This run uses the ASAP7 PDK with modified .lib files. The gates' delay, capacitance and power values were changed, so the results differ from those of the original ASAP7. The other PDK files (.lef, .gds, wire RC) are unchanged.

File: config.mk
export PLATFORM = asap7
export DESIGN_NAME = mem_bus_arbiter_flat
export DESIGN_NICKNAME = d
export VERILOG_FILES = /design/src/rtl/mem_bus_arbiter_if.sv /design/src/rtl/mem_bus_arbiter.sv /design/src/flat_wrapper.sv
export SDC_FILE = /design/constraint.sdc
export NUM_CORES = 1
export LEC_CHECK = 0
export BUFFER_PORTS_ARGS = -buffer_cell BUFx4_ASAP7_75t_R
export CAP_MARGIN = 15
export CORE_MARGIN = 1.2
export CORE_UTILIZATION = 30
export CORNER = TC
export CTS_CLUSTER_SIZE = 28
export DETAILED_ROUTE_END_ITERATION = 8
export PLACE_DENSITY = 0.52
export SLEW_MARGIN = 20
export SYNTH_ARGS = -nofsm -noshare
export SYNTH_HDL_FRONTEND = slang
export SYNTH_SLANG_ARGS = --single-unit
export TC_NLDM_LIB_FILES = /design/modified/asap7sc7p5t_AO_RVT_TT_nldm_211120.lib /design/modified/asap7sc7p5t_INVBUF_RVT_TT_nldm_220122.lib /design/modified/asap7sc7p5t_OA_RVT_TT_nldm_211120.lib /design/modified/asap7sc7p5t_SIMPLE_RVT_TT_nldm_211120.lib /design/modified/asap7sc7p5t_SEQ_RVT_TT_nldm_220123.lib
File: constraint.sdc
# times in ps, capacitances in fF
create_clock -name clk -period 501 [get_ports clk]
set_clock_uncertainty 20 [all_clocks]
set_input_delay 100.2 -clock clk [delete_from_list [all_inputs] [get_ports clk]]
set_output_delay 100.2 -clock clk [all_outputs]
set_load 1 [all_outputs]
File: src/rtl/mem_bus_arbiter_if.sv
// Bus bundle for mem_bus_arbiter: fetch port, load/store port and memory port.
// master = arbiter side, slave = pipeline/memory side.
interface mem_bus_arbiter_if;
  logic        if_req;
  logic [31:0] if_addr;
  logic [31:0] if_rdata;
  logic        if_ack;
  logic        ls_req;
  logic        ls_we;
  logic [31:0] ls_addr;
  logic [31:0] ls_wdata;
  logic [31:0] ls_rdata;
  logic        ls_ack;
  logic        mem_req;
  logic        mem_we;
  logic [31:0] mem_addr;
  logic [31:0] mem_wdata;
  logic [31:0] mem_rdata;
  logic        mem_ack;
  logic        timeout;

  modport master (
    input  if_req, if_addr, ls_req, ls_we, ls_addr, ls_wdata, mem_rdata, mem_ack,
    output if_rdata, if_ack, ls_rdata, ls_ack, mem_req, mem_we, mem_addr, mem_wdata, timeout
  );

  modport slave (
    output if_req, if_addr, ls_req, ls_we, ls_addr, ls_wdata, mem_rdata, mem_ack,
    input  if_rdata, if_ack, ls_rdata, ls_ack, mem_req, mem_we, mem_addr, mem_wdata, timeout
  );
endinterface

File: src/rtl/mem_bus_arbiter.sv
// Two-requester memory port arbiter (load/store priority, fetch fairness, timeout).
// Define ARB_PERF_COUNTERS_EN to add grant and stall performance counters.
module mem_bus_arbiter #(
  parameter int unsigned MAX_LS_STREAK  = 4,
  parameter int unsigned TIMEOUT_CYCLES = 255
) (
  input  logic clk,
  input  logic reset,
`ifdef ARB_PERF_COUNTERS_EN
  output logic [31:0] perf_if_grants,
  output logic [31:0] perf_ls_grants,
  output logic [31:0] perf_stall_cycles,
`endif
  mem_bus_arbiter_if.master bus
);

  typedef enum logic [1:0] {IDLE, BUSY, RESP} state_t;

  localparam logic [3:0] STREAK_MAX = 4'(MAX_LS_STREAK);
  localparam logic [7:0] TO_LAST    = 8'(TIMEOUT_CYCLES - 1);

  state_t     state;
  logic       owner_ls;
  logic [3:0] streak;
  logic [7:0] tcnt;
  logic       ls_win;
  logic       if_win;

  always_comb begin
    ls_win = 1'b0;
    if_win = 1'b0;
    if (state == IDLE) begin
      ls_win = bus.ls_req && !(bus.if_req && streak == STREAK_MAX);
      if_win = !ls_win && bus.if_req;
    end
  end

  always_ff @(posedge clk or negedge reset) begin
    if (!reset) begin
      state         <= IDLE;
      owner_ls      <= 1'b0;
      streak        <= '0;
      tcnt          <= '0;
      bus.mem_req   <= 1'b0;
      bus.mem_we    <= 1'b0;
      bus.mem_addr  <= '0;
      bus.mem_wdata <= '0;
      bus.if_rdata  <= '0;
      bus.if_ack    <= 1'b0;
      bus.ls_rdata  <= '0;
      bus.ls_ack    <= 1'b0;
      bus.timeout   <= 1'b0;
    end else begin
      case (state)
        IDLE: begin
          tcnt <= '0;
          if (ls_win) begin
            bus.mem_req   <= 1'b1;
            bus.mem_we    <= bus.ls_we;
            bus.mem_addr  <= bus.ls_addr;
            bus.mem_wdata <= bus.ls_wdata;
            owner_ls      <= 1'b1;
            streak        <= bus.if_req ? streak + 4'd1 : '0;
            state         <= BUSY;
          end else if (if_win) begin
            bus.mem_req   <= 1'b1;
            bus.mem_we    <= 1'b0;
            bus.mem_addr  <= bus.if_addr;
            bus.mem_wdata <= '0;
            owner_ls      <= 1'b0;
            streak        <= '0;
            state         <= BUSY;
          end
        end
        BUSY: begin
          // A mem_ack coinciding with expiry takes precedence and counts as success
          if (bus.mem_ack) begin
            bus.mem_req <= 1'b0;
            if (!bus.mem_we) begin
              if (owner_ls) bus.ls_rdata <= bus.mem_rdata;
              else          bus.if_rdata <= bus.mem_rdata;
            end
            bus.ls_ack <= owner_ls;
            bus.if_ack <= !owner_ls;
            state      <= RESP;
          end else if (TIMEOUT_CYCLES != 0 && tcnt == TO_LAST) begin
            bus.mem_req <= 1'b0;
            if (!bus.mem_we) begin
              if (owner_ls) bus.ls_rdata <= 32'hDEADBEEF;
              else          bus.if_rdata <= 32'hDEADBEEF;
            end
            bus.ls_ack  <= owner_ls;
            bus.if_ack  <= !owner_ls;
            bus.timeout <= 1'b1;
            state       <= RESP;
          end else begin
            tcnt <= tcnt + 8'd1;
          end
        end
        RESP: begin
          bus.if_ack  <= 1'b0;
          bus.ls_ack  <= 1'b0;
          bus.timeout <= 1'b0;
          tcnt        <= '0;
          state       <= IDLE;
        end
        default: state <= IDLE;
      endcase
    end
  end

`ifdef ARB_PERF_COUNTERS_EN
  logic if_stall;
  logic ls_stall;

  // Outside IDLE the latched owner is the only requester not counted as stalled
  assign if_stall = bus.if_req && !(state != IDLE && !owner_ls);
  assign ls_stall = bus.ls_req && !(state != IDLE && owner_ls);

  always_ff @(posedge clk or negedge reset) begin
    if (!reset) begin
      perf_if_grants    <= '0;
      perf_ls_grants    <= '0;
      perf_stall_cycles <= '0;
    end else begin
      if (if_win)               perf_if_grants    <= perf_if_grants + 32'd1;
      if (ls_win)               perf_ls_grants    <= perf_ls_grants + 32'd1;
      if (if_stall || ls_stall) perf_stall_cycles <= perf_stall_cycles + 32'd1;
    end
  end
`else
  // Counters absent; arbitration above is unchanged.
`endif

endmodule

File: src/flat_wrapper.sv
// flat-port wrapper written by rule: the top's interface ports become plain ports
module mem_bus_arbiter_flat 
#(
  parameter int unsigned MAX_LS_STREAK  = 4,
  parameter int unsigned TIMEOUT_CYCLES = 255
)
  (clk, reset, bus_if_req, bus_if_addr, bus_ls_req, bus_ls_we, bus_ls_addr, bus_ls_wdata, bus_mem_rdata, bus_mem_ack, bus_if_rdata, bus_if_ack, bus_ls_rdata, bus_ls_ack, bus_mem_req, bus_mem_we, bus_mem_addr, bus_mem_wdata, bus_timeout);
  mem_bus_arbiter_if bus_i ();
  input  logic clk;
  input  logic reset;
  input wire logic [$bits(bus_i.if_req)-1:0] bus_if_req;
  input wire logic [$bits(bus_i.if_addr)-1:0] bus_if_addr;
  input wire logic [$bits(bus_i.ls_req)-1:0] bus_ls_req;
  input wire logic [$bits(bus_i.ls_we)-1:0] bus_ls_we;
  input wire logic [$bits(bus_i.ls_addr)-1:0] bus_ls_addr;
  input wire logic [$bits(bus_i.ls_wdata)-1:0] bus_ls_wdata;
  input wire logic [$bits(bus_i.mem_rdata)-1:0] bus_mem_rdata;
  input wire logic [$bits(bus_i.mem_ack)-1:0] bus_mem_ack;
  output wire logic [$bits(bus_i.if_rdata)-1:0] bus_if_rdata;
  output wire logic [$bits(bus_i.if_ack)-1:0] bus_if_ack;
  output wire logic [$bits(bus_i.ls_rdata)-1:0] bus_ls_rdata;
  output wire logic [$bits(bus_i.ls_ack)-1:0] bus_ls_ack;
  output wire logic [$bits(bus_i.mem_req)-1:0] bus_mem_req;
  output wire logic [$bits(bus_i.mem_we)-1:0] bus_mem_we;
  output wire logic [$bits(bus_i.mem_addr)-1:0] bus_mem_addr;
  output wire logic [$bits(bus_i.mem_wdata)-1:0] bus_mem_wdata;
  output wire logic [$bits(bus_i.timeout)-1:0] bus_timeout;
  assign bus_i.if_req = bus_if_req;
  assign bus_i.if_addr = bus_if_addr;
  assign bus_i.ls_req = bus_ls_req;
  assign bus_i.ls_we = bus_ls_we;
  assign bus_i.ls_addr = bus_ls_addr;
  assign bus_i.ls_wdata = bus_ls_wdata;
  assign bus_i.mem_rdata = bus_mem_rdata;
  assign bus_i.mem_ack = bus_mem_ack;
  assign bus_if_rdata = bus_i.if_rdata;
  assign bus_if_ack = bus_i.if_ack;
  assign bus_ls_rdata = bus_i.ls_rdata;
  assign bus_ls_ack = bus_i.ls_ack;
  assign bus_mem_req = bus_i.mem_req;
  assign bus_mem_we = bus_i.mem_we;
  assign bus_mem_addr = bus_i.mem_addr;
  assign bus_mem_wdata = bus_i.mem_wdata;
  assign bus_timeout = bus_i.timeout;
  mem_bus_arbiter #(.MAX_LS_STREAK(MAX_LS_STREAK), .TIMEOUT_CYCLES(TIMEOUT_CYCLES)) u_core (.clk(clk), .reset(reset), .bus(bus_i));
endmodule
File: asap7_excerpts/config.mk
# Some lines of asap7/config.mk
# A value set with ?= is a default, which the design's own settings replace.
export DONT_USE_CELLS          = *x1p*_ASAP7* *xp*_ASAP7*
export DONT_USE_CELLS          += SDF* ICG*
export IO_PLACER_H             ?= M4
export IO_PLACER_V             ?= M5
export MIN_ROUTING_LAYER       ?= M2
export MIN_CLK_ROUTING_LAYER   ?= M4
export MAX_ROUTING_LAYER       ?= M7
File: asap7_excerpts/tech.lef
# Some lines of asap7/lef/asap7_tech_1x_201209.lef
LAYER M1
  TYPE ROUTING ;
  DIRECTION VERTICAL ;
  PITCH 0.036 ;
  WIDTH 0.018 ;
END M1
LAYER M2
  TYPE ROUTING ;
  DIRECTION HORIZONTAL ;
  WIDTH 0.018 ;
  PITCH 0.045 0.036 ;
END M2
LAYER M3
  TYPE ROUTING ;
  DIRECTION VERTICAL ;
  PITCH 0.036 ;
  WIDTH 0.018 ;
END M3
LAYER M4
  TYPE ROUTING ;
  DIRECTION HORIZONTAL ;
  PITCH 0.048 ;
  WIDTH 0.024 ;
END M4
LAYER M5
  TYPE ROUTING ;
  DIRECTION VERTICAL ;
  PITCH 0.048 ;
  WIDTH 0.024 ;
END M5
LAYER M6
  TYPE ROUTING ;
  DIRECTION HORIZONTAL ;
  PITCH 0.064 ;
  WIDTH 0.032 ;
END M6
LAYER M7
  TYPE ROUTING ;
  DIRECTION VERTICAL ;
  PITCH 0.064 ;
  WIDTH 0.032 ;
  TYPE ROUTING ;
  DIRECTION VERTICAL ;
END M7
# Some lines of asap7/lef/asap7sc7p5t_28_R_1x_220121a.lef
SITE asap7sc7p5t
  CLASS CORE ;
  SIZE 0.054 BY 0.270 ;
END asap7sc7p5t
File: asap7_excerpts/setRC.tcl
# Some lines of asap7/setRC.tcl
# Resistance in kohm and capacitance in fF, per um of wire. Final timing uses extracted values instead.
set_layer_rc -layer M2 -resistance 4.62311E-02 -capacitance 1.84542E-01
set_layer_rc -layer M3 -resistance 3.63251E-02 -capacitance 1.53955E-01
set_layer_rc -layer M4 -resistance 2.03083E-02 -capacitance 1.89434E-01
set_layer_rc -layer M5 -resistance 1.93005E-02 -capacitance 1.71593E-01
set_layer_rc -layer M6 -resistance 1.18619E-02 -capacitance 1.76146E-01
set_layer_rc -layer M7 -resistance 1.25311E-02 -capacitance 1.47030E-01
set_wire_rc -signal -resistance 3.23151E-02 -capacitance 1.73323E-01
set_wire_rc -clock -resistance 5.13971E-02 -capacitance 1.44549E-01
File: asap7_excerpts/modified/cells.lib
/* Modified .lib (not the original ASAP7 values) */
/* An excerpt, not the whole library; the values are the modified ones that the flow read. It holds,
   for a selection of cell families, the type with the most total area after synthesis of run 1.
   Some cells of the worst setup path after synthesis of run 1 are included. Delay tables are given
   for some arcs of that path, cut to the rows and columns near its slews and loads. Where several
   tables fit an arc's edges, the slowest sets its delay; tables that set no delay on this path are
   left out. The other tables are samples, cut to their first index points. Units and nominal
   conditions, the same in each file, are given once. Everything else is left out. */
/* /design/modified/asap7sc7p5t_AO_RVT_TT_nldm_211120.lib (modified) */
library (asap7sc7p5t_AO_RVT_TT_nldm_211120) {
  delay_model : table_lookup;
  capacitive_load_unit (1,ff);
  leakage_power_unit : "1pW";
  time_unit : "1ps";
  voltage_unit : "1V";
  nom_voltage : 0.7;
  lu_table_template (delay_template_7x7_x1) {
    variable_1 : input_net_transition;
    variable_2 : total_output_net_capacitance;
  }
  power_lut_template (power_template_7x7_x1) {
    variable_1 : input_transition_time;
    variable_2 : total_output_net_capacitance;
  }
  cell (AO22x1_ASAP7_75t_R) {
    area : 0.13122;
    pin (Y) {
      direction : output;
      function : "(A1 * A2) + (B1 * B2)";
      timing () {
        related_pin : "B1";
        timing_sense : positive_unate;
        timing_type : combinational;
        when : "(!A1 * A2 * B2)";
        cell_rise (delay_template_7x7_x1) {
          index_1 ("10, 20, 40");
          index_2 ("0.72, 1.44, 2.88");
          values ( \
            "37.115, 43.3139, 54.1661", \
            "40.9214, 47.1153, 57.9451", \
            "47.3015, 53.641, 64.6416" \
          );
        }
      }
    }
    pin (A1) {
      direction : input;
      capacitance : 0.276232;
      rise_capacitance : 0.276232;
      fall_capacitance : 0.275825;
    }
    pin (A2) {
      direction : input;
      capacitance : 0.302346;
      rise_capacitance : 0.299152;
      fall_capacitance : 0.302346;
    }
    pin (B1) {
      direction : input;
      capacitance : 0.29373;
      rise_capacitance : 0.29373;
      fall_capacitance : 0.289776;
    }
    pin (B2) {
      direction : input;
      capacitance : 0.313347;
      rise_capacitance : 0.313347;
      fall_capacitance : 0.313197;
    }
  }
  cell (AOI221x1_ASAP7_75t_R) {
    area : 0.20412;
    leakage_power () {
      value : 105.345;
    }
    pin (Y) {
      direction : output;
      function : "(!A1 * !B1 * !C) + (!A1 * !B2 * !C) + (!A2 * !B1 * !C) + (!A2 * !B2 * !C)";
      internal_power () {
        related_pin : "C";
        when : "(!A1 * !A2 * !B1 * !B2)";
        rise_power (power_template_7x7_x1) {
          index_1 ("5, 10, 20");
          index_2 ("0.72, 1.44");
          values ( \
            "0.239915, 0.243499", \
            "0.234721, 0.236501", \
            "0.230674, 0.233442" \
          );
        }
      }
    }
    pin (A1) {
      direction : input;
      capacitance : 0.652885;
      rise_capacitance : 0.640522;
      fall_capacitance : 0.652885;
    }
    pin (A2) {
      direction : input;
      capacitance : 0.618242;
      rise_capacitance : 0.611822;
      fall_capacitance : 0.618242;
    }
    pin (B1) {
      direction : input;
      capacitance : 0.65265;
      rise_capacitance : 0.643443;
      fall_capacitance : 0.65265;
    }
    pin (B2) {
      direction : input;
      capacitance : 0.622418;
      rise_capacitance : 0.617826;
      fall_capacitance : 0.622418;
    }
    pin (C) {
      direction : input;
      capacitance : 0.643248;
      rise_capacitance : 0.643248;
      fall_capacitance : 0.642703;
    }
  }
}
/* /design/modified/asap7sc7p5t_INVBUF_RVT_TT_nldm_220122.lib (modified) */
library (asap7sc7p5t_INVBUF_RVT_TT_nldm_211120) {
  lu_table_template (delay_template_7x7_x1) {
    variable_1 : input_net_transition;
    variable_2 : total_output_net_capacitance;
  }
  power_lut_template (power_template_7x7_x1) {
    variable_1 : input_transition_time;
    variable_2 : total_output_net_capacitance;
  }
  cell (BUFx2_ASAP7_75t_R) {
    area : 0.0729;
    leakage_power () {
      value : 102.319;
    }
    pin (Y) {
      direction : output;
      function : "A";
      timing () {
        related_pin : "A";
        timing_sense : positive_unate;
        timing_type : combinational;
        cell_rise (delay_template_7x7_x1) {
          index_1 ("10, 20, 40");
          index_2 ("1.44, 2.88, 5.76");
          values ( \
            "27.0816, 31.7793, 40.5847", \
            "31.757, 36.4864, 45.0952", \
            "39.5096, 44.3872, 53.0857" \
          );
        }
        cell_fall (delay_template_7x7_x1) {
          index_1 ("5, 10");
          index_2 ("2.88, 5.76, 11.52, 23.04");
          values ( \
            "30.7703, 38.2961, 52.1359, 79.07", \
            "33.2113, 40.738, 54.5785, 81.5619" \
          );
        }
      }
    }
    pin (A) {
      direction : input;
      capacitance : 0.438109;
      rise_capacitance : 0.438109;
      fall_capacitance : 0.438069;
    }
  }
  cell (BUFx3_ASAP7_75t_R) {
    area : 0.08748;
    pin (Y) {
      direction : output;
      function : "A";
      timing () {
        related_pin : "A";
        timing_sense : positive_unate;
        timing_type : combinational;
        cell_rise (delay_template_7x7_x1) {
          index_1 ("20, 40");
          index_2 ("5.76, 11.52");
          values ( \
            "38.5542, 49.7085", \
            "46.2312, 57.526" \
          );
        }
      }
    }
    pin (A) {
      direction : input;
      capacitance : 0.516264;
      rise_capacitance : 0.516264;
      fall_capacitance : 0.516244;
    }
  }
  cell (INVx1_ASAP7_75t_R) {
    area : 0.04374;
    leakage_power () {
      value : 53.7167;
    }
    pin (Y) {
      direction : output;
      function : "!A";
      timing () {
        related_pin : "A";
        timing_sense : negative_unate;
        timing_type : combinational;
        cell_rise (delay_template_7x7_x1) {
          index_1 ("5, 10, 20");
          index_2 ("0.72, 1.44, 2.88");
          values ( \
            "6.83808, 9.74284, 15.4197", \
            "8.61237, 11.4997, 17.1398", \
            "11.4773, 15.1159, 20.953" \
          );
        }
      }
      internal_power () {
        related_pin : "A";
        rise_power (power_template_7x7_x1) {
          index_1 ("5, 10, 20");
          index_2 ("0.72, 1.44");
          values ( \
            "0.144675, 0.148461", \
            "0.138322, 0.141893", \
            "0.136094, 0.138352" \
          );
        }
      }
    }
    pin (A) {
      direction : input;
      capacitance : 0.458747;
      rise_capacitance : 0.458747;
      fall_capacitance : 0.458539;
    }
  }
}
/* /design/modified/asap7sc7p5t_OA_RVT_TT_nldm_211120.lib (modified) */
library (asap7sc7p5t_OA_RVT_TT_nldm_211120) {
  lu_table_template (delay_template_7x7_x1) {
    variable_1 : input_net_transition;
    variable_2 : total_output_net_capacitance;
  }
  cell (OAI21x1_ASAP7_75t_R) {
    area : 0.11664;
    leakage_power () {
      value : 133.081;
    }
    pin (Y) {
      direction : output;
      function : "(!A1 * !A2) + (!B)";
      timing () {
        related_pin : "A2";
        timing_sense : negative_unate;
        timing_type : combinational;
        cell_rise (delay_template_7x7_x1) {
          index_1 ("20, 40, 80");
          index_2 ("0.72, 1.44, 2.88");
          values ( \
            "22.9364, 27.8781, 37.0269", \
            "28.7889, 34.6873, 45.2114", \
            "37.1067, 44.3075, 57.5476" \
          );
        }
      }
    }
    pin (A1) {
      direction : input;
      capacitance : 1.01228;
      rise_capacitance : 1.01228;
      fall_capacitance : 0.998316;
    }
    pin (A2) {
      direction : input;
      capacitance : 0.866772;
      rise_capacitance : 0.866772;
      fall_capacitance : 0.866704;
    }
    pin (B) {
      direction : input;
      capacitance : 1.13813;
      rise_capacitance : 1.13618;
      fall_capacitance : 1.13813;
    }
  }
}
/* /design/modified/asap7sc7p5t_SIMPLE_RVT_TT_nldm_211120.lib (modified) */
library (asap7sc7p5t_SIMPLE_RVT_TT_nldm_211120) {
  lu_table_template (delay_template_7x7_x1) {
    variable_1 : input_net_transition;
    variable_2 : total_output_net_capacitance;
  }
  cell (AND3x1_ASAP7_75t_R) {
    area : 0.08748;
    leakage_power () {
      value : 87.6612;
    }
    pin (Y) {
      direction : output;
      function : "(A * B * C)";
      timing () {
        related_pin : "A";
        timing_sense : positive_unate;
        timing_type : combinational;
        cell_rise (delay_template_7x7_x1) {
          index_1 ("5, 10, 20");
          index_2 ("0.72, 1.44");
          values ( \
            "26.9409, 31.5933", \
            "28.5348, 33.2453", \
            "32.0601, 36.6352" \
          );
        }
      }
    }
    pin (A) {
      direction : input;
      capacitance : 0.477702;
      rise_capacitance : 0.477173;
      fall_capacitance : 0.477702;
    }
    pin (B) {
      direction : input;
      capacitance : 0.447942;
      rise_capacitance : 0.447942;
      fall_capacitance : 0.438292;
    }
    pin (C) {
      direction : input;
      capacitance : 0.447355;
      rise_capacitance : 0.447355;
      fall_capacitance : 0.436814;
    }
  }
  cell (NAND2x1_ASAP7_75t_R) {
    area : 0.08748;
    leakage_power () {
      value : 67.5143;
    }
    pin (Y) {
      direction : output;
      function : "(!A) + (!B)";
      timing () {
        related_pin : "A";
        timing_sense : negative_unate;
        timing_type : combinational;
        cell_rise (delay_template_7x7_x1) {
          index_1 ("5, 10, 20");
          index_2 ("0.72, 1.44");
          values ( \
            "17.9524, 23.0804", \
            "20.92, 26.2164", \
            "27.2487, 32.4453" \
          );
        }
      }
    }
    pin (A) {
      direction : input;
      capacitance : 0.891165;
      rise_capacitance : 0.891165;
      fall_capacitance : 0.858574;
    }
    pin (B) {
      direction : input;
      capacitance : 0.891298;
      rise_capacitance : 0.889959;
      fall_capacitance : 0.891298;
    }
  }
  cell (NOR2x1_ASAP7_75t_R) {
    area : 0.08748;
    leakage_power () {
      value : 51.6996;
    }
    pin (Y) {
      direction : output;
      function : "(!A * !B)";
      timing () {
        related_pin : "A";
        timing_sense : negative_unate;
        timing_type : combinational;
        cell_rise (delay_template_7x7_x1) {
          index_1 ("5, 10, 20");
          index_2 ("0.72, 1.44");
          values ( \
            "15.8584, 20.6524", \
            "18.4276, 23.2594", \
            "22.5068, 27.8833" \
          );
        }
      }
    }
    pin (A) {
      direction : input;
      capacitance : 0.791074;
      rise_capacitance : 0.761357;
      fall_capacitance : 0.791074;
    }
    pin (B) {
      direction : input;
      capacitance : 0.803572;
      rise_capacitance : 0.803572;
      fall_capacitance : 0.801621;
    }
  }
  cell (OR4x1_ASAP7_75t_R) {
    area : 0.10206;
    leakage_power () {
      value : 45.3017;
    }
    pin (Y) {
      direction : output;
      function : "(A) + (B) + (C) + (D)";
      timing () {
        related_pin : "A";
        timing_sense : positive_unate;
        timing_type : combinational;
        cell_rise (delay_template_7x7_x1) {
          index_1 ("5, 10");
          index_2 ("0.72, 1.44, 2.88");
          values ( \
            "12.8217, 15.7341, 21.2659", \
            "14.4318, 17.3305, 22.8675" \
          );
        }
      }
    }
    pin (A) {
      direction : input;
      capacitance : 0.51271;
      rise_capacitance : 0.51271;
      fall_capacitance : 0.509548;
    }
    pin (B) {
      direction : input;
      capacitance : 0.474595;
      rise_capacitance : 0.465324;
      fall_capacitance : 0.474595;
    }
    pin (C) {
      direction : input;
      capacitance : 0.471088;
      rise_capacitance : 0.461845;
      fall_capacitance : 0.471088;
    }
    pin (D) {
      direction : input;
      capacitance : 0.48782;
      rise_capacitance : 0.477121;
      fall_capacitance : 0.48782;
    }
  }
  cell (TIEHIx1_ASAP7_75t_R) {
    area : 0.04374;
    leakage_power () {
      value : 0.63132;
    }
    pin (H) {
      direction : output;
      function : "1";
    }
  }
  cell (XNOR2x2_ASAP7_75t_R) {
    area : 0.16038;
    leakage_power () {
      value : 189.23;
    }
    pin (Y) {
      direction : output;
      function : "(A * B) + (!A * !B)";
      timing () {
        related_pin : "A";
        timing_sense : positive_unate;
        timing_type : combinational;
        when : "B";
        cell_rise (delay_template_7x7_x1) {
          index_1 ("5, 10, 20");
          index_2 ("1.44, 2.88, 5.76");
          values ( \
            "39.9959, 46.7458, 58.3375", \
            "42.1047, 48.8538, 60.4478", \
            "46.2108, 52.9375, 64.4883" \
          );
        }
      }
    }
    pin (A) {
      direction : input;
      capacitance : 0.894843;
      rise_capacitance : 0.890922;
      fall_capacitance : 0.894843;
    }
    pin (B) {
      direction : input;
      capacitance : 0.86512;
      rise_capacitance : 0.86512;
      fall_capacitance : 0.768908;
    }
  }
}
/* /design/modified/asap7sc7p5t_SEQ_RVT_TT_nldm_220123.lib (modified) */
library (asap7sc7p5t_SEQ_RVT_TT_nldm_220123) {
  lu_table_template (delay_template_7x7) {
    variable_1 : input_net_transition;
    variable_2 : total_output_net_capacitance;
  }
  power_lut_template (passive_power_template_7x1) {
    variable_1 : input_transition_time;
  }
  cell (DFFASRHQNx1_ASAP7_75t_R) {
    area : 0.37908;
    leakage_power () {
      value : 138.506;
    }
    pin (QN) {
      direction : output;
      function : "IQN";
      timing () {
        related_pin : "CLK";
        timing_sense : non_unate;
        timing_type : rising_edge;
        cell_rise (delay_template_7x7) {
          index_1 ("5, 10, 20");
          index_2 ("0.72, 1.44, 2.88");
          values ( \
            "60.5175, 66.6377, 76.7019", \
            "62.5526, 68.6708, 78.7419", \
            "66.512, 72.6506, 82.7108" \
          );
        }
      }
    }
    pin (CLK) {
      direction : input;
      capacitance : 0.36569;
      rise_capacitance : 0.36569;
      fall_capacitance : 0.364266;
      internal_power () {
        when : "(!D * !RESETN * !SETN * !QN)";
        rise_power (passive_power_template_7x1) {
          index_1 ("5, 10");
          values ( \
            "0.19759, 0.19544" \
          );
        }
      }
    }
    pin (D) {
      direction : input;
      capacitance : 0.443726;
      rise_capacitance : 0.443726;
      fall_capacitance : 0.441416;
    }
    pin (RESETN) {
      direction : input;
      capacitance : 0.584434;
      rise_capacitance : 0.584434;
      fall_capacitance : 0.582486;
    }
    pin (SETN) {
      direction : input;
      capacitance : 0.852766;
      rise_capacitance : 0.85102;
      fall_capacitance : 0.852766;
    }
    ff (IQN,IQNN) {
      clear : "!SETN";
      clocked_on : "CLK";
      next_state : "!D";
      preset : "!RESETN";
    }
  }
}
# results with the modified .lib
After elaboration in Yosys (flattened, before gate mapping)
Index checks and enable logic that the tools add are counted.
{ "word_totals": {"register_bits": 148, "inputBits": 134, "out_inout_bits": 133, "wordCells": 93} }
{ "op_classes": {"n_addsub": 2, "n_eq_ne": 9, "n_mux": 46, "bitwise": 2, "n_reduce_logical": 21} }
{ "op_table": {"columns": ["cell", "n"], "rows": [
  ["$mux W32", 16],
  ["$mux W8", 2],
  ["$pmux W8 S2", 1],
  ["$mux W1", 15],
  ["$mux W4", 3],
  ["$reduce_bool A2 Y1", 5],
  ["$reduce_and A3 Y1", 3],
  ["$add A8 B1 Y8 const B", 1],
  ["$eq A8 B8 Y1 const B", 1],
  ["$mux W2", 4],
  ["$pmux W1 S2", 4],
  ["$reduce_and A4 Y1", 2],
  ["$reduce_and A2 Y1", 3],
  ["$add A4 B1 Y4 const B", 1],
  ["$eq A4 B3 Y1 const B", 1],
  ["$ne A2 B2 Y1 const B", 2],
  ["$pmux W2 S2", 1],
  ["$logic_and A1 B1 Y1", 3],
  ["$logic_not A1 Y1", 3],
  ["$ne A3 B1 Y1 const B", 1],
  ["$ne A3 B2 Y1 const B", 1],
  ["$eq A2 B1 Y1 const B", 1],
  ["$eq A2 B2 Y1 const B", 1],
  ["$logic_not A2 Y1", 1],
  ["3 further kinds", 4]
]} }

Logic depth before layout (Yosys ltp)
Gate-level depths: netlist of run 1.
{ "logic_depth": {"depth_word": 10, "depth_mapped": 7, "depth_no_buf": 4} }

Worst setup path before layout of run 1
No wires, ideal clock.
{ "synth_timing": {"kind": "in2reg", "start": "input bus_ls_req", "end": "register u_core.bus.mem_wdata[28] (netlist name)", "setup_time_ps": 22.4, "t_arrival_ps": 332.1, "required_ps": 458.6, "slack_ps": 126.6, "stages": 6, "path_buffers": 4, "cell_sequence": "BUFx2 OAI21x1 BUFx2 BUFx3 AO22x1 BUFx2"} }
{ "synth_via": {"elab_chain_len": 6, "elab_cells_between_ends": 8, "classes_between": "mux: 3; reduce/logical: 5"} }
{ "synth_lines": {"columns": ["item", "line", "rtl"], "rows": [
  ["from (decl)", "flat_wrapper.sv:13", "input wire logic [$bits(bus_i.ls_req)-1:0] bus_ls_req;"],
  ["$logic_and A1 B1 Y1 (*)", "mem_bus_arbiter.sv:33", "ls_win = bus.ls_req && !(bus.if_req && streak == STREAK_MAX);"],
  ["$logic_not A1 Y1", "mem_bus_arbiter.sv:34", "if_win = !ls_win && bus.if_req;"],
  ["$logic_and A1 B1 Y1", "mem_bus_arbiter.sv:34", null],
  ["$mux W1", "mem_bus_arbiter.sv:32", "if (state == IDLE) begin"],
  ["$reduce_bool A2 Y1 (no line)", null, null],
  ["$reduce_and A2 Y1 (no line)", null, null]
]} }
Every way passes the cells marked *; elsewhere a longest branch is shown, timed or not.
A chain may end at the register's enable or synchronous reset.

Final worst setup path of run 1
{ "layout_timing": {"start": "register u_core.state[0]", "end": "register u_core.bus.mem_addr[2] (netlist name)"} }
{ "layout_via": {"elab_chain_len": 4, "elab_cells_between_ends": 6, "classes_between": "mux: 3; reduce/logical: 3"} }
{ "layout_lines": {"columns": ["item", "line", "rtl"], "rows": [
  ["from (decl)", "mem_bus_arbiter.sv:22", "state_t state;"],
  ["from (signal assigned)", "mem_bus_arbiter.sv:40", "state <= IDLE;"],
  ["from (signal assigned)", "mem_bus_arbiter.sv:64", "state <= BUSY;"],
  ["from (signal assigned)", "mem_bus_arbiter.sv:72", "state <= BUSY;"],
  ["$logic_not A2 Y1 (*)", "mem_bus_arbiter.sv:32, mem_bus_arbiter.sv:54", null],
  ["$mux W1", "mem_bus_arbiter.sv:32", null],
  ["$reduce_bool A2 Y1 (no line)", null, null],
  ["$reduce_and A2 Y1 (no line)", null, null]
]} }
Marks and branches as above.

The excerpt's cells in the synthesized netlist of run 1
{ "synth_cell_usage": {"columns": ["cell", "n", "total_area_um2"], "rows": [
  ["DFFASRHQNx1", 148, 56.104],
  ["INVx1", 199, 8.704],
  ["AOI221x1", 32, 6.532],
  ["BUFx2", 87, 6.342],
  ["AND3x1", 57, 4.986],
  ["AO22x1", 34, 4.461],
  ["NOR2x1", 40, 3.499],
  ["OR4x1", 7, 0.714],
  ["BUFx3", 8, 0.700],
  ["OAI21x1", 5, 0.583],
  ["NAND2x1", 4, 0.350],
  ["XNOR2x2", 1, 0.160],
  ["TIEHIx1", 1, 0.044],
  ["types not in the excerpt (21)", 144, 16.330],
  ["total", 767, 109.510]
]} }

Worst setup path after synthesis of run 1, arc by arc
No wires, ideal clock.
{ "synth_launch": {"kind": "in2reg", "port_arrival_ps": 100.2} }
{ "synth_path_arcs": {"columns": ["cell", "arc", "edge_in_out", "input_slew_ps", "load_cap_fF", "cell_delay_ps", "t_out_ps"], "rows": [
  ["BUFx2", "A -> Y", "fall -> fall", 0.0, 6.97, 38.8, 139.0],
  ["OAI21x1", "A2 -> Y", "fall -> rise", 39.5, 0.88, 29.9, 168.9],
  ["BUFx2", "A -> Y", "rise -> rise", 33.7, 4.58, 47.0, 215.9],
  ["BUFx3", "A -> Y", "rise -> rise", 34.8, 6.51, 45.7, 261.6],
  ["AO22x1", "B1 -> Y", "rise -> rise", 33.8, 0.44, 42.8, 304.4],
  ["BUFx2", "A -> Y", "rise -> rise", 18.2, 0.44, 27.7, 332.1]
]} }
{ "synth_path_end": {"t_arrival_ps": 332.1, "required_ps": 458.6, "slack_ps": 126.6} }

# results with the modified .lib
==> flow_summary_export.csv, run 1 <==
group,metric,value,unit
status,status,"completed",
clocking,clock_latency,119,ps
timing,setup_viol,0,
timing,grt_setup_unrepaired,"false",
worst_setup_path,end_kind,"register",
timing,drv_slew,0,
floorplanning,die-height,21.5,µm
routing,post_drt_wl_per_cell,2.17,µm
placement,dp_hpwl,2010,µm
yosys,ys_types,34,
routing,vias,7845,
timing,fmax,2310,MHz
clocking,cts_hold_buf,3,
yosys,synth_seq_area_share,51.2,%
routing,wl_m4,388,µm
clocking,clockBufferDepth,2,
routing,drc,0,
routing,totalWireLength,2760,µm
floorplanning,die_w,21.5,µm
clocking,ctsResizeCount,0,
floorplanning,core,360,µm²
timing,post-route-period-util,86.5,%
clocking,cts.sinks,148,
global_route,grt-ovfl-total,0,
routing,wl_m3,1140,µm
worst_setup_path,cp.required,568,ps
routing,drt-vias-per-instance,6.16,
cells_and_area,antennaDiodeCount,0,
routing,antenna_left,0,
power,p_leak,75.3,nW
worst_setup_path,startpoint,"u_core.state[0]",
cells_and_area,drive_above_1_share,30.6,%
yosys,ys_warn_count,1,
worst_setup_path,critPathSlowestCell,"BUFx3",
power,power_density,9900,nW/µm²
clocking,htree_levels,4,
floorplanning,io_pins,267,
yosys,netlist_instances,767,
timing,setup_tns,0,ps
placement,port_buffers,266,
timing,final.setup.worst_slack,67.4,ps
global_route,grt_max_degree,65,
global_route,track_usage,7.24,%
cells_and_area,synthToLayoutAreaGrowth,34.2,%
cells_and_area,nets,1254,
cells_and_area,fillers,1816,
routing,wl_m2,1060,µm
placement,post-place-ws,70.3,ps
yosys,async_flop_share,100,%
timing,max_slew_margin,38.8,%
worst_setup_path,path_class,"reg -> reg",
worst_setup_path,r2r-start,"u_core.state[0]",
placement,placed_cell_area,140,µm²
cells_and_area,final_cell_mix,"BUFx4 (266), INVx1 (199), DFFASRHQNx1 (148), TIEHIx1 (148), AND3x1 (57)",
worst_setup_path,crit_end,"u_core.bus.mem_addr[2]",
cells_and_area,finish.utilization,40.8,%
worst_setup_path,r2r-end,"u_core.bus.mem_addr[2]",
power,ir_drop,3040,µV
worst_setup_path,r2r_slack,67,ps
yosys,ys.flop_type,"DFFASRHQNx1",
global_route,first_global_vias,7503,
routing,firstDrtPassIters,4,
global_route,grt_pass1_wl,4160,µm
clocking,cts_buffers,17,
floorplanning,die-area,462,µm²
timing,timing_hold_violations_final,0,
worst_setup_path,cp_max_fo,57,
cells_and_area,final_common_cell,"BUFx4",
floorplanning,rows,70,
yosys,syn_area,110,µm²
worst_setup_path,reg2reg_depth,5,
clocking,cts_setup_buffers,0,
worst_setup_path,slowest_delay,96,ps
worst_hold_path,worst_hold_path_type,"in -> reg",
worst_setup_path,worstSetupStartpointType,"register",
yosys,synth.ff_latch_count,148,
job,cap_viol_max_count,0,
timing,fin_crit,434,ps
timing,worst_pin_slew,196,ps
yosys,synth.avg_cell_area,0.143,µm²
worst_setup_path,crit_arrival,501,ps
timing,holdWs,10.6,ps
floorplanning,start_util,30.4,%
cells_and_area,design_area,147,µm²
worst_setup_path,worstPathCellList,"AND2x4, OAI21x1, BUFx3, NOR2x1, AOI221x1",
clocking,cts_tree,"built",
placement,place_congestion,0.540,
clocking,clkTransAtPathRegs,22,ps
clocking,cts_root_buf,"BUFx4",
routing,drt_iter0_drc,134,
synth_stat cells, types with 2 or more instances:
master	instances	area share (%)
AND2x2	6	0.48
AND3x1	57	4.6
AND4x1	33	3.1
AND4x2	2	0.21
AO21x1	7	0.56
AO22x1	34	4.1
AO32x1	16	1.7
AOI21x1	50	5.3
AOI221x1	32	6.0
BUFx2	87	5.8
BUFx3	8	0.64
BUFx4f	7	0.75
BUFx6f	4	0.53
DFFASRHQNx1	148	51
INVx1	199	7.9
NAND2x1	4	0.32
NOR2x1	40	3.2
OA211x2	3	0.32
OA21x2	2	0.19
OAI21x1	5	0.53
OR2x2	2	0.16
OR3x1	3	0.24
OR4x1	7	0.65
power by group:
part / total, mW / switching (mW) / internal [mW]
logic: 0.669 / 0.308 / 0.360
registers: 0.498 / 0.0782 / 0.420
clock network: 0.289 / 0.121 / 0.168
total: 1.46 / 0.508 / 0.948
worst max-delay path: cells and delay by family, from the launching register on:
kind | cells | cell delay [ps]
AND/OR/NAND/NOR | 2 | 107
AO/OA/AOI/OAI | 2 | 71
flip-flops | 1 | 93
buffers and inverters | 1 | 96
worst min-delay path by stage:
| stage | startpoint | slack [ps] | cells past startpoint | end |
|---|---|---|---|---|
| global placement | u_core.bus.ls_rdata[0] | 52 | 1 | u_core.bus.ls_rdata[0] |
| finish | bus_ls_wdata[9] | 11 | 2 | u_core.bus.mem_wdata[9] |
| floorplan | u_core.bus.if_rdata[0] | 50 | 1 | u_core.bus.if_rdata[0] |
| CTS | bus_ls_wdata[4] | 4 | 2 | u_core.bus.mem_wdata[4] |
| global route | bus_ls_wdata[22] | 0.03 | 2 | u_core.bus.mem_wdata[22] |
| detailed placement | u_core.bus.ls_rdata[5] | 53 | 1 | u_core.bus.ls_rdata[5] |
cells by family (layout without fill, tap and decap cells):
group           Yosys count  after routing  share of synthesized area (%)
flops                   148            148                           51.2
simple gates            159            159                           13.8
buf+inv                 306            525                           15.7
xor+xnor                  2              2                          0.293
other cells               1            148                         0.0399
compound gates          151            151                           18.9
state kept, by name, indices dropped and copies added, names as in the netlist, 2 cells and up:
signal	cells
u_core.state	2
u_core.bus.mem_wdata	32
u_core.bus.ls_rdata	32
u_core.bus.mem_addr	32
u_core.tcnt	8
u_core.streak	4
u_core.bus.if_rdata	32
routing by layer:
| layer | part of all wire, % | track usage (%) |
|---|---|---|
| M3 | 41 | 12.1 |
| M4 | 14 | 5.03 |
| M5 | 6.0 | 3.02 |
| M2 | 39 | 16.0 |
| M6 | 0 | 0 |
| M7 | 0 | 0 |
final cells by class:
type	instances	area, µm²	share of cell area, %
multi-input combinational	312	36.2	24.6
sequential	148	56.1	38.2
clock buffer	25	5.07	3.45
clock inverter	7	0.612	0.417
inverter	200	8.76	5.96
tap	140	4.08	2.78
timing repair buffer	293	29.7	20.2
tie	148	6.47	4.40
stage by stage:
| stage | std cells | power, mW |
|---|---|---|
| 2_1_floorplan | 914 | 0.945 |
| 3_3_place_gp | 1230 | 1.18 |
| 3_5_place_dp | 1230 | 1.19 |
| 4_1_cts | 1265 | 1.48 |
| 5_1_grt | 1273 | 1.54 |
| 6_report | 1273 | 1.46 |
Note: power is estimated with default switching activity, not from simulation.
==> run 2, diff against run 1 <==
- clock period: 501 -> 460 ps (I/O delays scaled with it)
# results with the modified .lib
==> run 2 against run 1 <==
  * Final cell count rose by 2.7%
  * Clock power rose by 6%
  * Wire length rose by 2.8%
  * Clock-buffer cell count rose by 2
  * Global-route usage rose by 0.11 points
  * Setup slack got worse by 0.46 ps
  * Flip-flop and latch count did not move
  * Critical path depth fell by 1
==> flow_summary_export.csv, run 2 (synthesis results as in run 1) <==
group,metric,value,unit
status,status,"completed",
timing,setup_viol,0,
routing,wl_m4,364,µm
clocking,clockBufferDepth,2,
floorplanning,die-height,21.5,µm
floorplanning,rows,70,
timing,final.setup.worst_slack,67.0,ps
timing,worst_pin_slew,174,ps
routing,totalWireLength,2840,µm
cells_and_area,design_area,149,µm²
timing,max_slew_margin,45.6,%
routing,post_drt_wl_per_cell,2.17,µm
routing,drc,0,
global_route,grt_max_degree,68,
worst_setup_path,path_class,"reg -> reg",
floorplanning,start_util,30.4,%
clocking,htree_levels,4,
cells_and_area,drive_above_1_share,32.6,%
worst_setup_path,critPathSlowestCell,"DFFASRHQNx1",
timing,fmax,2540,MHz
worst_setup_path,cp_max_fo,34,
worst_hold_path,holdCritStartpoint,"bus_if_addr[21]",
worst_setup_path,startpoint,"u_core.streak[0]",
timing,grt_setup_unrepaired,"false",
worst_setup_path,cp.required,534,ps
worst_setup_path,end_kind,"register",
routing,highest_layer,"M5",
global_route,grt_pass1_wl,4220,µm
placement,place_congestion,0.546,
floorplanning,core,360,µm²
timing,timing_hold_violations_final,0,
floorplanning,die-area,462,µm²
cells_and_area,synthToLayoutAreaGrowth,36.4,%
power,power_density,10600,nW/µm²
timing,drv_slew,0,
routing,wl_m2,1110,µm
placement,dp_hpwl,2020,µm
global_route,first_global_vias,7629,
job,cap_viol_max_count,0,
floorplanning,die_w,21.5,µm
timing,setup_tns,0,ps
routing,firstDrtPassIters,4,
clocking,cts_setup_buffers,0,
placement,placed_cell_area,141,µm²
clocking,cts_hold_buf,34,
worst_setup_path,worstSetupStartpointType,"register",
clocking,cts.sinks,148,
worst_setup_path,slowest_delay,92,ps
power,ir_drop,3060,µV
global_route,grt-ovfl-total,0,
cells_and_area,final_common_cell,"BUFx4",
timing,fin_crit,393,ps
worst_hold_path,worst_hold_path_type,"in -> reg",
timing,holdWs,9.75,ps
cells_and_area,finish.utilization,41.5,%
clocking,clock_latency,120,ps
routing,antenna_left,0,
routing,drt_iter0_drc,123,
routing,vias,8226,
power,p_leak,76.8,nW
worst_setup_path,worstPathCellList,"NAND2x1, OR4x1, AND3x2, AO22x1",
clocking,cts_root_buf,"BUFx4",
clocking,cts_buffers,17,
worst_setup_path,crit_arrival,467,ps
floorplanning,io_pins,267,
timing,post-route-period-util,85.4,%
placement,post-place-ws,37.8,ps
clocking,cts_tree,"built",
routing,wl_m3,1190,µm
placement,port_buffers,266,
routing,drt-vias-per-instance,6.29,
clocking,clkTransAtPathRegs,22,ps
clocking,ctsResizeCount,0,
cells_and_area,final_cell_mix,"BUFx4 (266), INVx1 (199), DFFASRHQNx1 (148), TIEHIx1 (148), AND3x1 (57)",
cells_and_area,nets,1288,
cells_and_area,antennaDiodeCount,0,
worst_setup_path,r2r-start,"u_core.streak[0]",
global_route,track_usage,7.35,%
[run 2: cell type report]
type | count | area (µm²)
repair buffers | 327 | 32.3
flip-flops and latches | 148 | 56.1
well taps | 140 | 4.08
inverters | 200 | 8.76
tie cells | 148 | 6.47
clock inverters | 5 | 0.365
clock buffers | 27 | 5.15
multi-input cells | 312 | 36.2
fillers | 1826 | 211
[run 2: through the flow]
stage	power, mW	std cells
5_1_grt	1.67	1307
2_1_floorplan	1.03	914
6_report	1.58	1307
3_3_place_gp	1.29	1232
3_5_place_dp	1.29	1232
4_1_cts	1.61	1298
[run 2: worst max-delay path, delay by kind of cell, from the launching register on]
| family | cells | cell delay (ps) |
|---|---|---|
| compound gates | 1 | 73 |
| simple gates | 3 | 173 |
| flops | 1 | 92 |
[run 2: worst paths after layout]
| kind | endpoint | slack, ps | cells after the start |
|---|---|---|---|
| setup reg to reg | u_core.bus.mem_wdata[2] | 67 | 4 |
| hold / removal | u_core.bus.mem_addr[21] | 10 | 3 |
| hold reg to reg | u_core.bus.if_rdata[5] | 51 | 1 |
| min in group asynchronous | u_core.bus.if_rdata[20] | 23 | 3 |
| max in group asynchronous | u_core.bus.mem_addr[1] | 245 | 4 |
| setup / recovery | u_core.bus.mem_wdata[2] | 67 | 4 |
[run 2: layer usage]
metal  vias up  track usage [%]
M7           -                0
M6           0                0
M5           0             3.14
M4         154             4.73
M3         492             12.5
M2        4512             16.4
M1        3068                -
[run 2: report_power, final]
part           internal (mW)  switching [mW]  total, mW  leakage, nW
clock network          0.179           0.127      0.307         6.07
logic                  0.396           0.340      0.736         58.2
registers              0.457          0.0836      0.541         12.5
==> run 3, diff against run 2 <==
- MAX_ROUTING_LAYER: unset -> M5
# results with the modified .lib
==> run 3 against run 2 <==
  * Final area is 0.18% lower
  * Flip-flop and latch count is the same
  * Critical endpoint is now u_core.bus.ls_rdata[29]
  * Die area is the same
  * Utilization decreased by 0.073 points
  * Critical path depth rose by 1
  * Wire length grew 0.28%
  * First-iteration DRC count shrank 6.5%
  * Global-route usage rose by 2.3 points
  * Power shrank 0.48%
==> flow_summary_export.csv, run 3 (synthesis results as in run 1) <==
group,metric,value,unit
status,status,"completed",
routing,drc,0,
power,power_density,10600,nW/µm²
worst_setup_path,path_class,"reg -> reg",
floorplanning,die_w,21.5,µm
timing,fmax,2520,MHz
timing,setup_tns,0,ps
worst_setup_path,cp_max_fo,32,
worst_setup_path,cp.required,533,ps
cells_and_area,final_common_cell,"BUFx4",
timing,setup_viol,0,
worst_hold_path,worst_hold_path_type,"in -> reg",
routing,firstDrtPassIters,4,
timing,timing_hold_violations_final,0,
floorplanning,die-height,21.5,µm
cells_and_area,antennaDiodeCount,0,
clocking,clockBufferDepth,2,
clocking,clkTransAtPathRegs,22,ps
placement,port_buffers,266,
cells_and_area,synthToLayoutAreaGrowth,36.2,%
floorplanning,core,360,µm²
global_route,grt_pass1_wl,4260,µm
placement,place_inst,1232,
worst_setup_path,worstSetupStartpointType,"register",
worst_setup_path,crit_arrival,469,ps
cells_and_area,fillers,1818,
routing,antenna_left,0,
floorplanning,io_pins,267,
floorplanning,die-area,462,µm²
global_route,track_usage,9.66,%
timing,max_slew_margin,31.1,%
floorplanning,start_util,30.4,%
timing,grt_setup_unrepaired,"false",
cells_and_area,finalNonFillerCells,1306,
routing,drt-vias-per-instance,6.31,
clocking,cts_buffers,17,
timing,post-route-period-util,86.2,%
clocking,cts_root_buf,"BUFx4",
clocking,cts_tree,"built",
placement,place_congestion,0.572,
timing,worst_pin_slew,220,ps
cells_and_area,final_cell_mix,"BUFx4 (266), INVx1 (199), DFFASRHQNx1 (148), TIEHIx1 (148), AND3x1 (57)",
global_route,grt_max_degree,67,
routing,vias,8236,
global_route,first_global_vias,7820,
routing,drt_iter0_drc,115,
timing,drv_slew,0,
clocking,cts.sinks,148,
job,cap_viol_max_count,0,
global_route,grt-ovfl-total,0,
placement,dp_hpwl,2040,µm
power,p_leak,76.5,nW
routing,post_drt_wl_per_cell,2.18,µm
timing,fin_crit,397,ps
clocking,clock_latency,118,ps
floorplanning,rows,70,
clocking,htree_levels,4,
routing,totalWireLength,2840,µm
cells_and_area,drive_above_1_share,32.6,%
worst_setup_path,end_kind,"register",
cells_and_area,nets,1288,
power,ir_drop,2800,µV
==> run 3: cell count changes in the layout (fill, tap and decap cells not counted), sizes merged <==
cell,before,now
BUF,354,352
INV,205,206
==> run 3: metrics by stage <==
| stage | hold WS (ps) | setup slack [ps] | total power, mW | utilization [%] | cell area, µm² |
|---|---|---|---|---|---|
| 2_1_floorplan | 47.0 | 86.4 | 1.03 | - | 116 |
| 3_3_place_gp | 52.1 | 41.8 | 1.29 | 39.0 | 141 |
| 3_5_place_dp | 52.9 | 39.3 | 1.29 | 39.0 | 141 |
| 4_1_cts | 1.20 | 66.3 | 1.60 | 41.2 | 149 |
| 5_1_grt | 0.666 | 48.9 | 1.66 | 41.4 | 149 |
| 6_report | 10.5 | 63.3 | 1.58 | 41.4 | 149 |
==> run 3: power breakdown <==
part	internal [mW]	total (mW)	switching (mW)	leakage [nW]
clock	0.172	0.297	0.126	5.87
sequential	0.457	0.541	0.0841	12.5
combinational	0.395	0.737	0.342	58.1
total	1.02	1.58	0.552	76.5
==> run 3: area by class of cell <==
type                    count  area (µm²)  share of cell area, %
clock buffers              25        4.87                   3.27
tie cells                 148        6.47                   4.34
inverters                 200        8.76                   5.88
well taps                 140        4.08                   2.74
flip-flops and latches    148        56.1                   37.6
repair buffers            327        32.2                   21.6
clock inverters             6       0.437                  0.293
multi-input cells         312        36.2                   24.2
==> run 3: critical path: stages (launching register included) <==
cell         delay, ps
DFFASRHQNx1         88
NOR3x1              34
AND5x2              60
OAI21x1             30
BUFx6f              61
AO32x1              69
==> run 3: path summary, 6_finish.rpt <==
check | depth (start not counted) | endpoint | slack [ps] | startpoint
worst max-delay path | 5 | u_core.bus.ls_rdata[29] | 63 | u_core.tcnt[4]
worst min register to register | 1 | u_core.bus.if_rdata[23] | 51 | u_core.bus.if_rdata[23]
max in group asynchronous | 4 | u_core.bus.if_rdata[7] | 261 | reset
min in group asynchronous | 3 | u_core.bus.ls_rdata[25] | 17 | reset
worst min-delay path | 3 | u_core.bus.mem_addr[21] | 11 | bus_if_addr[21]
worst max register to register | 5 | u_core.bus.ls_rdata[29] | 63 | u_core.tcnt[4]
==> run 3: what timing repair did <==
item / CTS / global route
hold endpoints to repair: 97 / 11
hold buffers: 36 / 7
setup buffers: 0 / 0
setup endpoints to repair: 0 / 0
resized for setup: 0 / 0
==> run 3: routing by layer <==
| layer | GRT usage (%) | routed length, µm | vias up |
|---|---|---|---|
| M2 | 16.6 | 1120 | 4528 |
| M3 | 13.2 | 1230 | 487 |
| M1 | - | - | 3066 |
| M4 | 4.03 | 330 | 155 |
| M6 | - | 0 | 0 |
| M5 | 2.98 | 157 | 0 |
| M7 | - | 0 | - |
